## src/rtl/fp_norm_round.sv

```systemverilog
// Normalize-and-round stage behind the FP adder datapath.
// Two-stage valid/ready pipeline: s1 normalizes, s2 rounds and packs.
//
// Ports:
//   clk, rst             clock, async active-high reset
//   in_valid/in_ready    upstream handshake
//   in_sign              raw result sign
//   in_exp[E-1:0]        biased exponent of the hidden-bit position
//   in_mag[M+3:0]        {carry, hidden, frac[M-1:0], guard, sticky}
//   out_valid/out_ready  downstream handshake
//   out_sum[N-1:0]       packed {sign, exp, frac}
//   out_flags[2:0]       {overflow, underflow, inexact}
module fp_norm_round #(
  parameter int N = 32,
  localparam int E = N / 4,
  localparam int M = N - E - 1
) (
  input  logic         clk,
  input  logic         rst,
  input  logic         in_valid,
  output logic         in_ready,
  input  logic         in_sign,
  input  logic [E-1:0] in_exp,
  input  logic [M+3:0] in_mag,
  output logic         out_valid,
  input  logic         out_ready,
  output logic [N-1:0] out_sum,
  output logic [2:0]   out_flags
);

  localparam int LW = $clog2(M + 3);
  localparam int EW = E + 1;
  localparam logic [EW-1:0] EMAX = {1'b0, {E{1'b1}}};

  // s1 state
  logic          r_s1_valid;
  logic          r_s1_fin;
  logic          r_s1_sign;
  logic [EW-1:0] r_s1_exp;
  logic [M-1:0]  r_s1_frac;
  logic          r_s1_g;
  logic          r_s1_s;
  logic [2:0]    r_s1_flg;

  // s2 state
  logic          r_s2_valid;
  logic [N-1:0]  r_sum;
  logic [2:0]    r_flg;

  logic          w_s2_adv;

  // ---------------- stage 1: normalize ----------------
  logic          w_spec;
  logic          w_zero;
  logic          w_carry;
  logic          w_flush;
  logic [LW-1:0] w_lzc;
  logic [M+2:0]  w_shl;
  logic [EW-1:0] w_exp_in;
  logic [EW-1:0] w_exp_c;
  logic [EW-1:0] w_exp_l;

  logic          w_n_fin;
  logic [EW-1:0] w_n_exp;
  logic [M-1:0]  w_n_frac;
  logic          w_n_g;
  logic          w_n_s;
  logic [2:0]    w_n_flg;

  // Leading-zero count from the hidden-bit position downward;
  // the highest set bit wins since it is visited last.
  always_comb begin
    w_lzc = '0;
    for (int i = 0; i <= M + 2; i++) begin
      if (in_mag[i]) w_lzc = LW'(M + 2 - i);
    end
  end

  assign w_shl    = in_mag[M+2:0] << w_lzc;
  assign w_exp_in = {1'b0, in_exp};
  assign w_exp_c  = w_exp_in + EW'(1);
  assign w_exp_l  = w_exp_in - EW'(w_lzc);
  assign w_spec   = &in_exp;
  assign w_zero   = ~|in_mag;
  assign w_carry  = in_mag[M+3];
  assign w_flush  = w_exp_in <= EW'(w_lzc);

  // Final results (special, zero, flush) carry a ready packed word
  // through s1 and bypass rounding in s2.
  always_comb begin
    w_n_fin  = 1'b0;
    w_n_exp  = w_exp_l;
    w_n_frac = w_shl[M+1:2];
    w_n_g    = w_shl[1];
    w_n_s    = w_shl[0];
    w_n_flg  = 3'b000;
    if (w_spec) begin
      w_n_fin  = 1'b1;
      w_n_exp  = w_exp_in;
      w_n_frac = in_mag[M+1:2];
      w_n_g    = 1'b0;
      w_n_s    = 1'b0;
    end else if (w_zero) begin
      w_n_fin  = 1'b1;
      w_n_exp  = '0;
      w_n_frac = '0;
      w_n_g    = 1'b0;
      w_n_s    = 1'b0;
    end else if (w_carry) begin
      w_n_exp  = w_exp_c;
      w_n_frac = in_mag[M+2:3];
      w_n_g    = in_mag[2];
      w_n_s    = in_mag[1] | in_mag[0];
    end else if (w_flush) begin
      w_n_fin  = 1'b1;
      w_n_exp  = '0;
      w_n_frac = '0;
      w_n_g    = 1'b0;
      w_n_s    = 1'b0;
      w_n_flg  = 3'b011;
    end
  end

  // ---------------- stage 2: round ----------------
  logic          w_rnd;
  logic [M:0]    w_fsum;
  logic [EW-1:0] w_exp_r;
  logic          w_ovf;
  logic [N-1:0]  w_sum;
  logic [2:0]    w_flg;

  assign w_rnd   = r_s1_g & (r_s1_s | r_s1_frac[0]);
  assign w_fsum  = {1'b0, r_s1_frac} + (M+1)'(w_rnd);
  // Fraction carry-out leaves the low M bits at zero already.
  assign w_exp_r = r_s1_exp + EW'(w_fsum[M]);
  assign w_ovf   = w_exp_r >= EMAX;

  always_comb begin
    w_sum = {r_s1_sign, w_exp_r[E-1:0], w_fsum[M-1:0]};
    w_flg = {2'b00, r_s1_g | r_s1_s};
    if (r_s1_fin) begin
      w_sum = {r_s1_sign, r_s1_exp[E-1:0], r_s1_frac};
      w_flg = r_s1_flg;
    end else if (w_ovf) begin
      w_sum = {r_s1_sign, {E{1'b1}}, {M{1'b0}}};
      w_flg = 3'b101;
    end
  end

  // ---------------- handshake ----------------
  assign w_s2_adv  = ~r_s2_valid | out_ready;
  assign in_ready  = ~r_s1_valid | w_s2_adv;
  assign out_valid = r_s2_valid;
  assign out_sum   = r_sum;
  assign out_flags = r_flg;

  always_ff @(posedge clk or posedge rst) begin
    if (rst) begin
      r_s1_valid <= 1'b0;
      r_s1_fin   <= 1'b0;
      r_s1_sign  <= 1'b0;
      r_s1_exp   <= '0;
      r_s1_frac  <= '0;
      r_s1_g     <= 1'b0;
      r_s1_s     <= 1'b0;
      r_s1_flg   <= 3'b000;
      r_s2_valid <= 1'b0;
      r_sum      <= '0;
      r_flg      <= 3'b000;
    end else begin
      if (in_ready) begin
        r_s1_valid <= in_valid;
        if (in_valid) begin
          r_s1_fin  <= w_n_fin;
          r_s1_sign <= in_sign;
          r_s1_exp  <= w_n_exp;
          r_s1_frac <= w_n_frac;
          r_s1_g    <= w_n_g;
          r_s1_s    <= w_n_s;
          r_s1_flg  <= w_n_flg;
        end
      end
      if (w_s2_adv) begin
        r_s2_valid <= r_s1_valid;
        if (r_s1_valid) begin
          r_sum <= w_sum;
          r_flg <= w_flg;
        end
      end
    end
  end

endmodule

```

## config.mk

```make
export PLATFORM = ihp-sg13g2
export DESIGN_NAME = fp_norm_round
export DESIGN_NICKNAME = d
export VERILOG_FILES = /design/src/rtl/fp_norm_round.sv
export SDC_FILE = /design/constraint.sdc
export NUM_CORES = 1
export LEC_CHECK = 0
export ABC_AREA = 1
export BUFFER_PORTS_ARGS = -buffer_cell sg13g2_buf_2
export CAP_MARGIN = 10
export CORE_ASPECT_RATIO = 1.4
export CORE_MARGIN = 25
export CORE_UTILIZATION = 41
export DETAILED_ROUTE_END_ITERATION = 10
export PLACE_DENSITY = 0.57
export SLEW_MARGIN = 15
export SYNTH_ARGS = -nofsm -noshare
export SYNTH_HDL_FRONTEND = slang
export SYNTH_SLANG_ARGS = --single-unit
```

## constraint.sdc

```tcl
create_clock -name clk -period 3.1 [get_ports clk]
set_clock_uncertainty 0.1 [all_clocks]
set_input_delay 0.31 -clock clk [delete_from_list [all_inputs] [get_ports clk]]
set_output_delay 0.31 -clock clk [all_outputs]
set_load 0.02 [all_outputs]
```

==> results of run 1 <==
[synthesized netlist by cell type]
cell / n / area (um2)
a22oi_1: 12 / 130.2
buf_4: 4 / 58.06
nor2_2: 1 / 10.89
and2_1: 3 / 27.22
nand4_1: 6 / 65.32
nand2b_1: 12 / 108.9
nand3b_1: 5 / 63.50
nor2b_1: 4 / 36.29
and4_1: 1 / 14.52
buf_2: 3 / 27.22
nand2_2: 22 / 239.5
nor2_1: 67 / 486.3
nand2_1: 233 / 1691
inv_4: 1 / 10.89
xnor2_1: 12 / 174.2
nor4_1: 10 / 108.9
inv_1: 139 / 756.6
nand3_1: 53 / 480.8
o21ai_1: 111 / 1007
inv_2: 1 / 7.258
a21o_1: 9 / 114.3
nor2b_2: 1 / 12.70
a21oi_1: 75 / 680.4
dfrbpq_1: 73 / 3576
nor3_1: 15 / 136.1
buf_1: 36 / 261.3
mux2_1: 6 / 108.9
xor2_1: 4 / 58.06
[cells by family (layout without fill, tap and decap cells)]
kind of cell | after synthesis | after routing | synth area share, %
compound gates | 207 | 207 | 18.48
xor+xnor | 16 | 16 | 2.222
buf+inv | 184 | 323 | 10.73
flops | 73 | 73 | 34.21
mux | 6 | 6 | 1.042
simple gates | 433 | 433 | 33.31
[worst max-delay path, delay by kind of cell]
family / cells / cell delay, ns
AND/OR/NAND/NOR: 28 / 1.55
AO/OA/AOI/OAI: 5 / 0.53
buffers and inverters: 3 / 0.30
[power by group]
part           internal [W]  switching [W]  total, W
registers           0.00156      0.0000734   0.00163
logic              0.000270       0.000460  0.000731
clock network      0.000777       0.000307   0.00109
total               0.00260       0.000841   0.00345
[metal layers]
metal   wire length [um]  part of all wire [%]
Metal2             12540                    52
Metal5                 0                     0
Metal4              1242                   5.1
Metal3             10460                    43
[registers in the layout, summed over array words and instances (netlist names), 3 cells and up]
signal / count
out_sum: 32
r_s1_frac: 23
r_s1_exp: 8
out_flags: 3
[layout by cell type, fill, tap and decap left out, types with 16 or more instances in the layout]
master / netlist / final
nand2_1: 233 / 233
inv_1: 139 / 146
o21ai_1: 111 / 111
buf_1: 36 / 78
buf_2: 3 / 77
a21oi_1: 75 / 75
dfrbpq_1: 73 / 73
nor2_1: 67 / 67
nand3_1: 53 / 53
nand2_2: 22 / 22
buf_16: 0 / 16
[worst paths after layout]
kind / cells past startpoint / start / end / slack, ns
worst max-delay path: 36 / in_mag[1] / r_s1_frac[17] / 0.50
worst min-delay path: 3 / in_exp[7] / r_s1_exp[7] / 0.1
min in group asynchronous: 2 / rst / r_s1_valid / 0.31
worst max register to register: 13 / r_s1_g / out_sum[17] / 0.75
max in group asynchronous: 5 / rst / out_sum[2] / 1.98
worst min register to register: 2 / out_sum[23] / out_sum[23] / 0.19
[stage by stage]
step | cell area [um2] | hold WS, ns | total power [W] | utilization (%)
finish | 12220 | 0.09910 | 0.003446 | 49.09
global route | 12220 | 0.06791 | 0.003621 | 49.09
CTS | 12220 | 0.07902 | 0.003481 | 49.09
detailed placement | 11430 | 0.1811 | 0.002381 | 45.93
global placement | 11430 | 0.1816 | 0.002379 | 45.93
floorplan | 10450 | 0.1714 | 0.002103 | -
[layout make-up]
type | count | area, um2
timing repair buffer | 158 | 1326
clock inverter | 7 | 38.10
clock buffer | 17 | 749.3
sequential | 73 | 3576
fill | 1645 | 12670
inverter | 141 | 774.7
multi-input combinational | 662 | 5755
==> flow_summary.ini, run 1 <==
[logic_synthesis]
netlist_area_um2 = 10450
yosysSeqAreaShare_pct = 34.21
synth.avg_cell_area_um2 = 11.37
yosysUniqueCellTypes = 28
yosysWarnings = 1
synth_cells = 919
synth-seq-cells = 73
syn_nets = 959

[grt]
grt_use_total_pct = 7.495
gr-total-overflow = 0
use_metal4_pct = 0.1694
grt_util_metal3_pct = 11.51
antenna_found_initial = 0
grt_max_degree = 17
grt_util_metal2_pct = 19.05
grt_pass1_vias = 6190
top_usage_layer = Metal2
grt_pass1_wl_um = 37910

[clocking]
clock_path_buffers = 2
cts_resized = 0
htreeDepth = 4
clkTransAtPathRegs_ns = 0.03
cts_root_buf = buf_8
clkLatencyLatePin_ns = 0.30
clock_sinks = 73
cts_made_buffers = 17
hold_buffers = 0
cts_tree = built
cts_setup_buffers = 0

[sta]
drv_fanout = 1
max_freq_mhz = 384.9
hold_viol = 0
rsz0062_at_grt = false
fin_crit_sh_pct = 83.82
setup_viol = 0
drv_slew = 0
worst_slew_pin_slew_ns = 0.4228
setup_slack_ns = 0.5016
slew_headroom_pct = 83.14
min_period_ns = 2.598
fin_setup_tns_ns = 0

[run_status]
violations = max-fanout violations
status = finished, violations left

[min_path]
holdCritPathClass = in2reg

[setup_path]
cp_common_cell = nand2_2
arrival_ns = 2.66
worstSetupEndpointType = flip-flop
slowest_stage = buf_1
critPathMaxStageDelay_ns = 0.18
crit_path_start_kind = primary input
cp_max_fo = 8
worstPathRequired_ns = 3.16
setup.worst_path.class = in2reg

[place]
dp_slack_ns = 0.2355
dp_cells = 1034
dp_hpwl_um = 20500
portBuffers = 76
place.gp.congestion = 0.5172

[drt]
drc_errors = 0
wl_per_cell_um = 22.92
wl_um = 24250
antenna_left = 0
vias_per_cell = 5.812
vias = 6149
first_pass_iters = 5
drtIter0Drc = 343

[floorplanning]
core_area_um2 = 24890
io_pins = 77
num_rows = 49
die_x_um = 184.9
dieHeight_um = 238.9
taps = 0
die_area_um2 = 44190
start_util_pct = 41.99

[power_and_ir_drop]
total_leakage_power_nw = 829.6
vdd_ir_drop_max_mv = 3.267
p_per_area_nw_per_um2 = 282.0

[run]
maxCapViolCount = 0

[layout]
nets = 1093
layout.cells.non_filler = 1058
drive_above_1_share_pct = 11.63
syn_to_final_growth_pct = 16.91
num_antenna_cells = 0
Note: power is estimated with default switching activity, not from simulation.
==> run 2: changes to the inputs <==
--- a/config.mk
+++ b/config.mk
@@ -5,14 +5,14 @@
 export SDC_FILE = /design/constraint.sdc
 export NUM_CORES = 1
 export LEC_CHECK = 0
-export ABC_AREA = 1
+export ABC_AREA = 0
 export BUFFER_PORTS_ARGS = -buffer_cell sg13g2_buf_2
 export CAP_MARGIN = 10
 export CORE_ASPECT_RATIO = 1.4
 export CORE_MARGIN = 25
 export CORE_UTILIZATION = 41
 export DETAILED_ROUTE_END_ITERATION = 10
-export PLACE_DENSITY = 0.57
+export PLACE_DENSITY = 0.56
 export SLEW_MARGIN = 15
 export SYNTH_ARGS = -nofsm -noshare
 export SYNTH_HDL_FRONTEND = slang
==> constraint.sdc (replaced) <==
create_clock -name clk -period 2.5 [get_ports clk]
set_clock_uncertainty 0.1 [all_clocks]
set_input_delay 0.25 -clock clk [delete_from_list [all_inputs] [get_ports clk]]
set_output_delay 0.25 -clock clk [all_outputs]
set_load 0.02 [all_outputs]
==> flow_summary.ini, run 2 <==
[logic_synthesis]
yosysSeqAreaShare_pct = 31.55
synth_top_area_share_pct = 31.55
syn_nets = 841
synth_area_leaders = dfrbpq_1 (32%), a21oi_1 (5.8%), mux2_1 (5.8%)
synth-seq-cells = 73
yosysUniqueCellTypes = 38
synthFlopType = dfrbpq_1
synth_cells = 801
yosysWarnings = 1
synth_commonest_cells = a21oi_1 (73), dfrbpq_1 (73), nand2_1 (70)
synth.avg_cell_area_um2 = 14.15
netlist_area_um2 = 11340
yosys.area.top_type = dfrbpq_1

[grt]
grt_pass1_vias = 6205
antenna_found_initial = 0
gr-total-overflow = 0
grt_pass1_wl_um = 41300
grt_use_total_pct = 7.570
grt_max_degree = 17

[power_and_ir_drop]
power_w = 0.004051
total_leakage_power_nw = 948.3
p_per_area_nw_per_um2 = 319.0
vdd_ir_drop_max_mv = 5.836

[run_status]
status = finished, violations left
violations = max-fanout violations

[clocking]
cts_root_buf = buf_8
htreeDepth = 4
cts_resized = 0
clock_sinks = 73
clkLatencyLatePin_ns = 0.30
cts_tree = built
clkTransAtPathRegs_ns = 0.03
cts_made_buffers = 17
clock_path_buffers = 2

[drt]
wl_per_cell_um = 29.16
antenna_left = 0
vias = 6266
vias_per_cell = 6.826
drc_errors = 0
first_pass_iters = 5
drtIter0Drc = 528
wl_um = 26770

[sta]
drv_fanout = 1
drv_slew = 0
hold_viol = 0
fin_setup_tns_ns = 0
worst_slew_pin_slew_ns = 0.3719
rsz0062_at_grt = false
slew_headroom_pct = 85.17
min_period_ns = 2.211
max_freq_mhz = 452.3
fin_crit_sh_pct = 88.45
setup_viol = 0

[setup_path]
slowest_stage = nor2_1
setup.worst_path.class = in2reg
worstPathRequired_ns = 2.56
arrival_ns = 2.27
critPathMaxStageDelay_ns = 0.27
crit_path_start_kind = primary input
worstSetupEndpointType = flip-flop
cp_max_fo = 8
path_cells = buf_2, or2_1, o21ai_1, a21oi_2, nor2_1, buf_2, buf_1, mux2_1, mux2_1, mux2_1, a221oi_1, nand3_1, a22oi_1
cp_common_cell = mux2_1

[floorplanning]
num_rows = 51
io_pins = 77
core_area_um2 = 26930
die_x_um = 190.5
taps = 0
dieHeight_um = 246.7
die_area_um2 = 47010
start_util_pct = 42.10

[place]
dp_hpwl_um = 22600
dp_cells = 893
place.gp.congestion = 0.5455
portBuffers = 76

[layout]
largest_reg_flops = 32
nets = 953
final_common_cell = buf_1
syn_to_final_growth_pct = 12.00
num_antenna_cells = 0
layout.cells.non_filler = 918
drive_above_1_share_pct = 13.94
final_cell_mix = buf_1 (98), buf_2 (83), a21oi_1 (73), dfrbpq_1 (73), nand2_1 (70)

[run]
maxCapViolCount = 0

[min_path]
holdCritPathClass = in2reg
[run 2: cell count changes in the layout (fill, tap and decap cells not counted), moves of 23 or more]
cell     delta
nand2_1   -163
o21ai_1    -55
inv_1      -98
mux2_1     +30
nor2_1     -23
[run 2: metal layers]
layer / vias up / GRT usage [%] / wire length (um)
Metal5: - / 0 / 0
Metal4: 0 / 0.3937 / 1582
Metal3: 186 / 11.02 / 11200
Metal2: 2955 / 19.84 / 13990
Metal1: 3125 / - / -
[run 2: power by group]
part           total (W)  switching, W  internal [W]
sequential       0.00193      0.000100       0.00183
combinational   0.000776      0.000449      0.000327
clock            0.00134      0.000380      0.000964
[run 2: metrics by stage]
| step | hold slack (ns) | cell area (um2) | setup slack, ns | util (%) |
|---|---|---|---|---|
| floorplan | 0.1731 | 11340 | 0.4719 | - |
| global placement | 0.1762 | 11890 | 0.02887 | 44.17 |
| detailed placement | 0.1768 | 11890 | 0.03717 | 44.17 |
| CTS | 0.01047 | 12680 | 0.3477 | 47.09 |
| global route | 0.01870 | 12700 | 0.1838 | 47.15 |
| finish | 0.05297 | 12700 | 0.2889 | 47.15 |
[run 2: kinds of logic after synthesis]
kind of cell              share of synthesized area, %
AOI/OAI and AO/OA                                19.42
xor gates and xnor gates                         4.994
buffers and inverters                            10.60
DFF                                              31.55
muxes                                            8.964
and+or+nand+nor                                  24.47
[run 2: worst max-delay path, delay by kind of cell]
kind / cells / cell delay (ns)
and+or+nand+nor: 3 / 0.51
muxes: 3 / 0.45
buffers and inverters: 3 / 0.44
AOI/OAI and AO/OA: 4 / 0.63
[run 2: final timing paths]
path,from,slack [ns],endpoint,cells after the start
worst max-delay path,in_mag[4],0.29,r_s1_frac[14],13
max in group asynchronous,rst,1.48,r_s1_exp[1],5
worst min register to register,out_sum[17],0.18,out_sum[17],2
worst max register to register,r_s1_frac[7],0.47,out_sum[29],10
min in group asynchronous,rst,0.23,out_sum[2],2
worst min-delay path,in_sign,0.05,r_s1_sign,2
[run 2: repair_timing]
item	CTS	global route
hold buffers	0	1
setup buffers	0	0
endpoints found under the hold margin	0	1
[run 2: layout make-up]
| type | count | area (um2) |
|---|---|---|
| clock inverter | 7 | 38.10 |
| multi-input combinational | 595 | 6559 |
| inverter | 41 | 223.2 |
| fill | 1674 | 14230 |
| clock buffer | 17 | 749.3 |
| sequential | 73 | 3576 |
| timing repair buffer | 185 | 1551 |
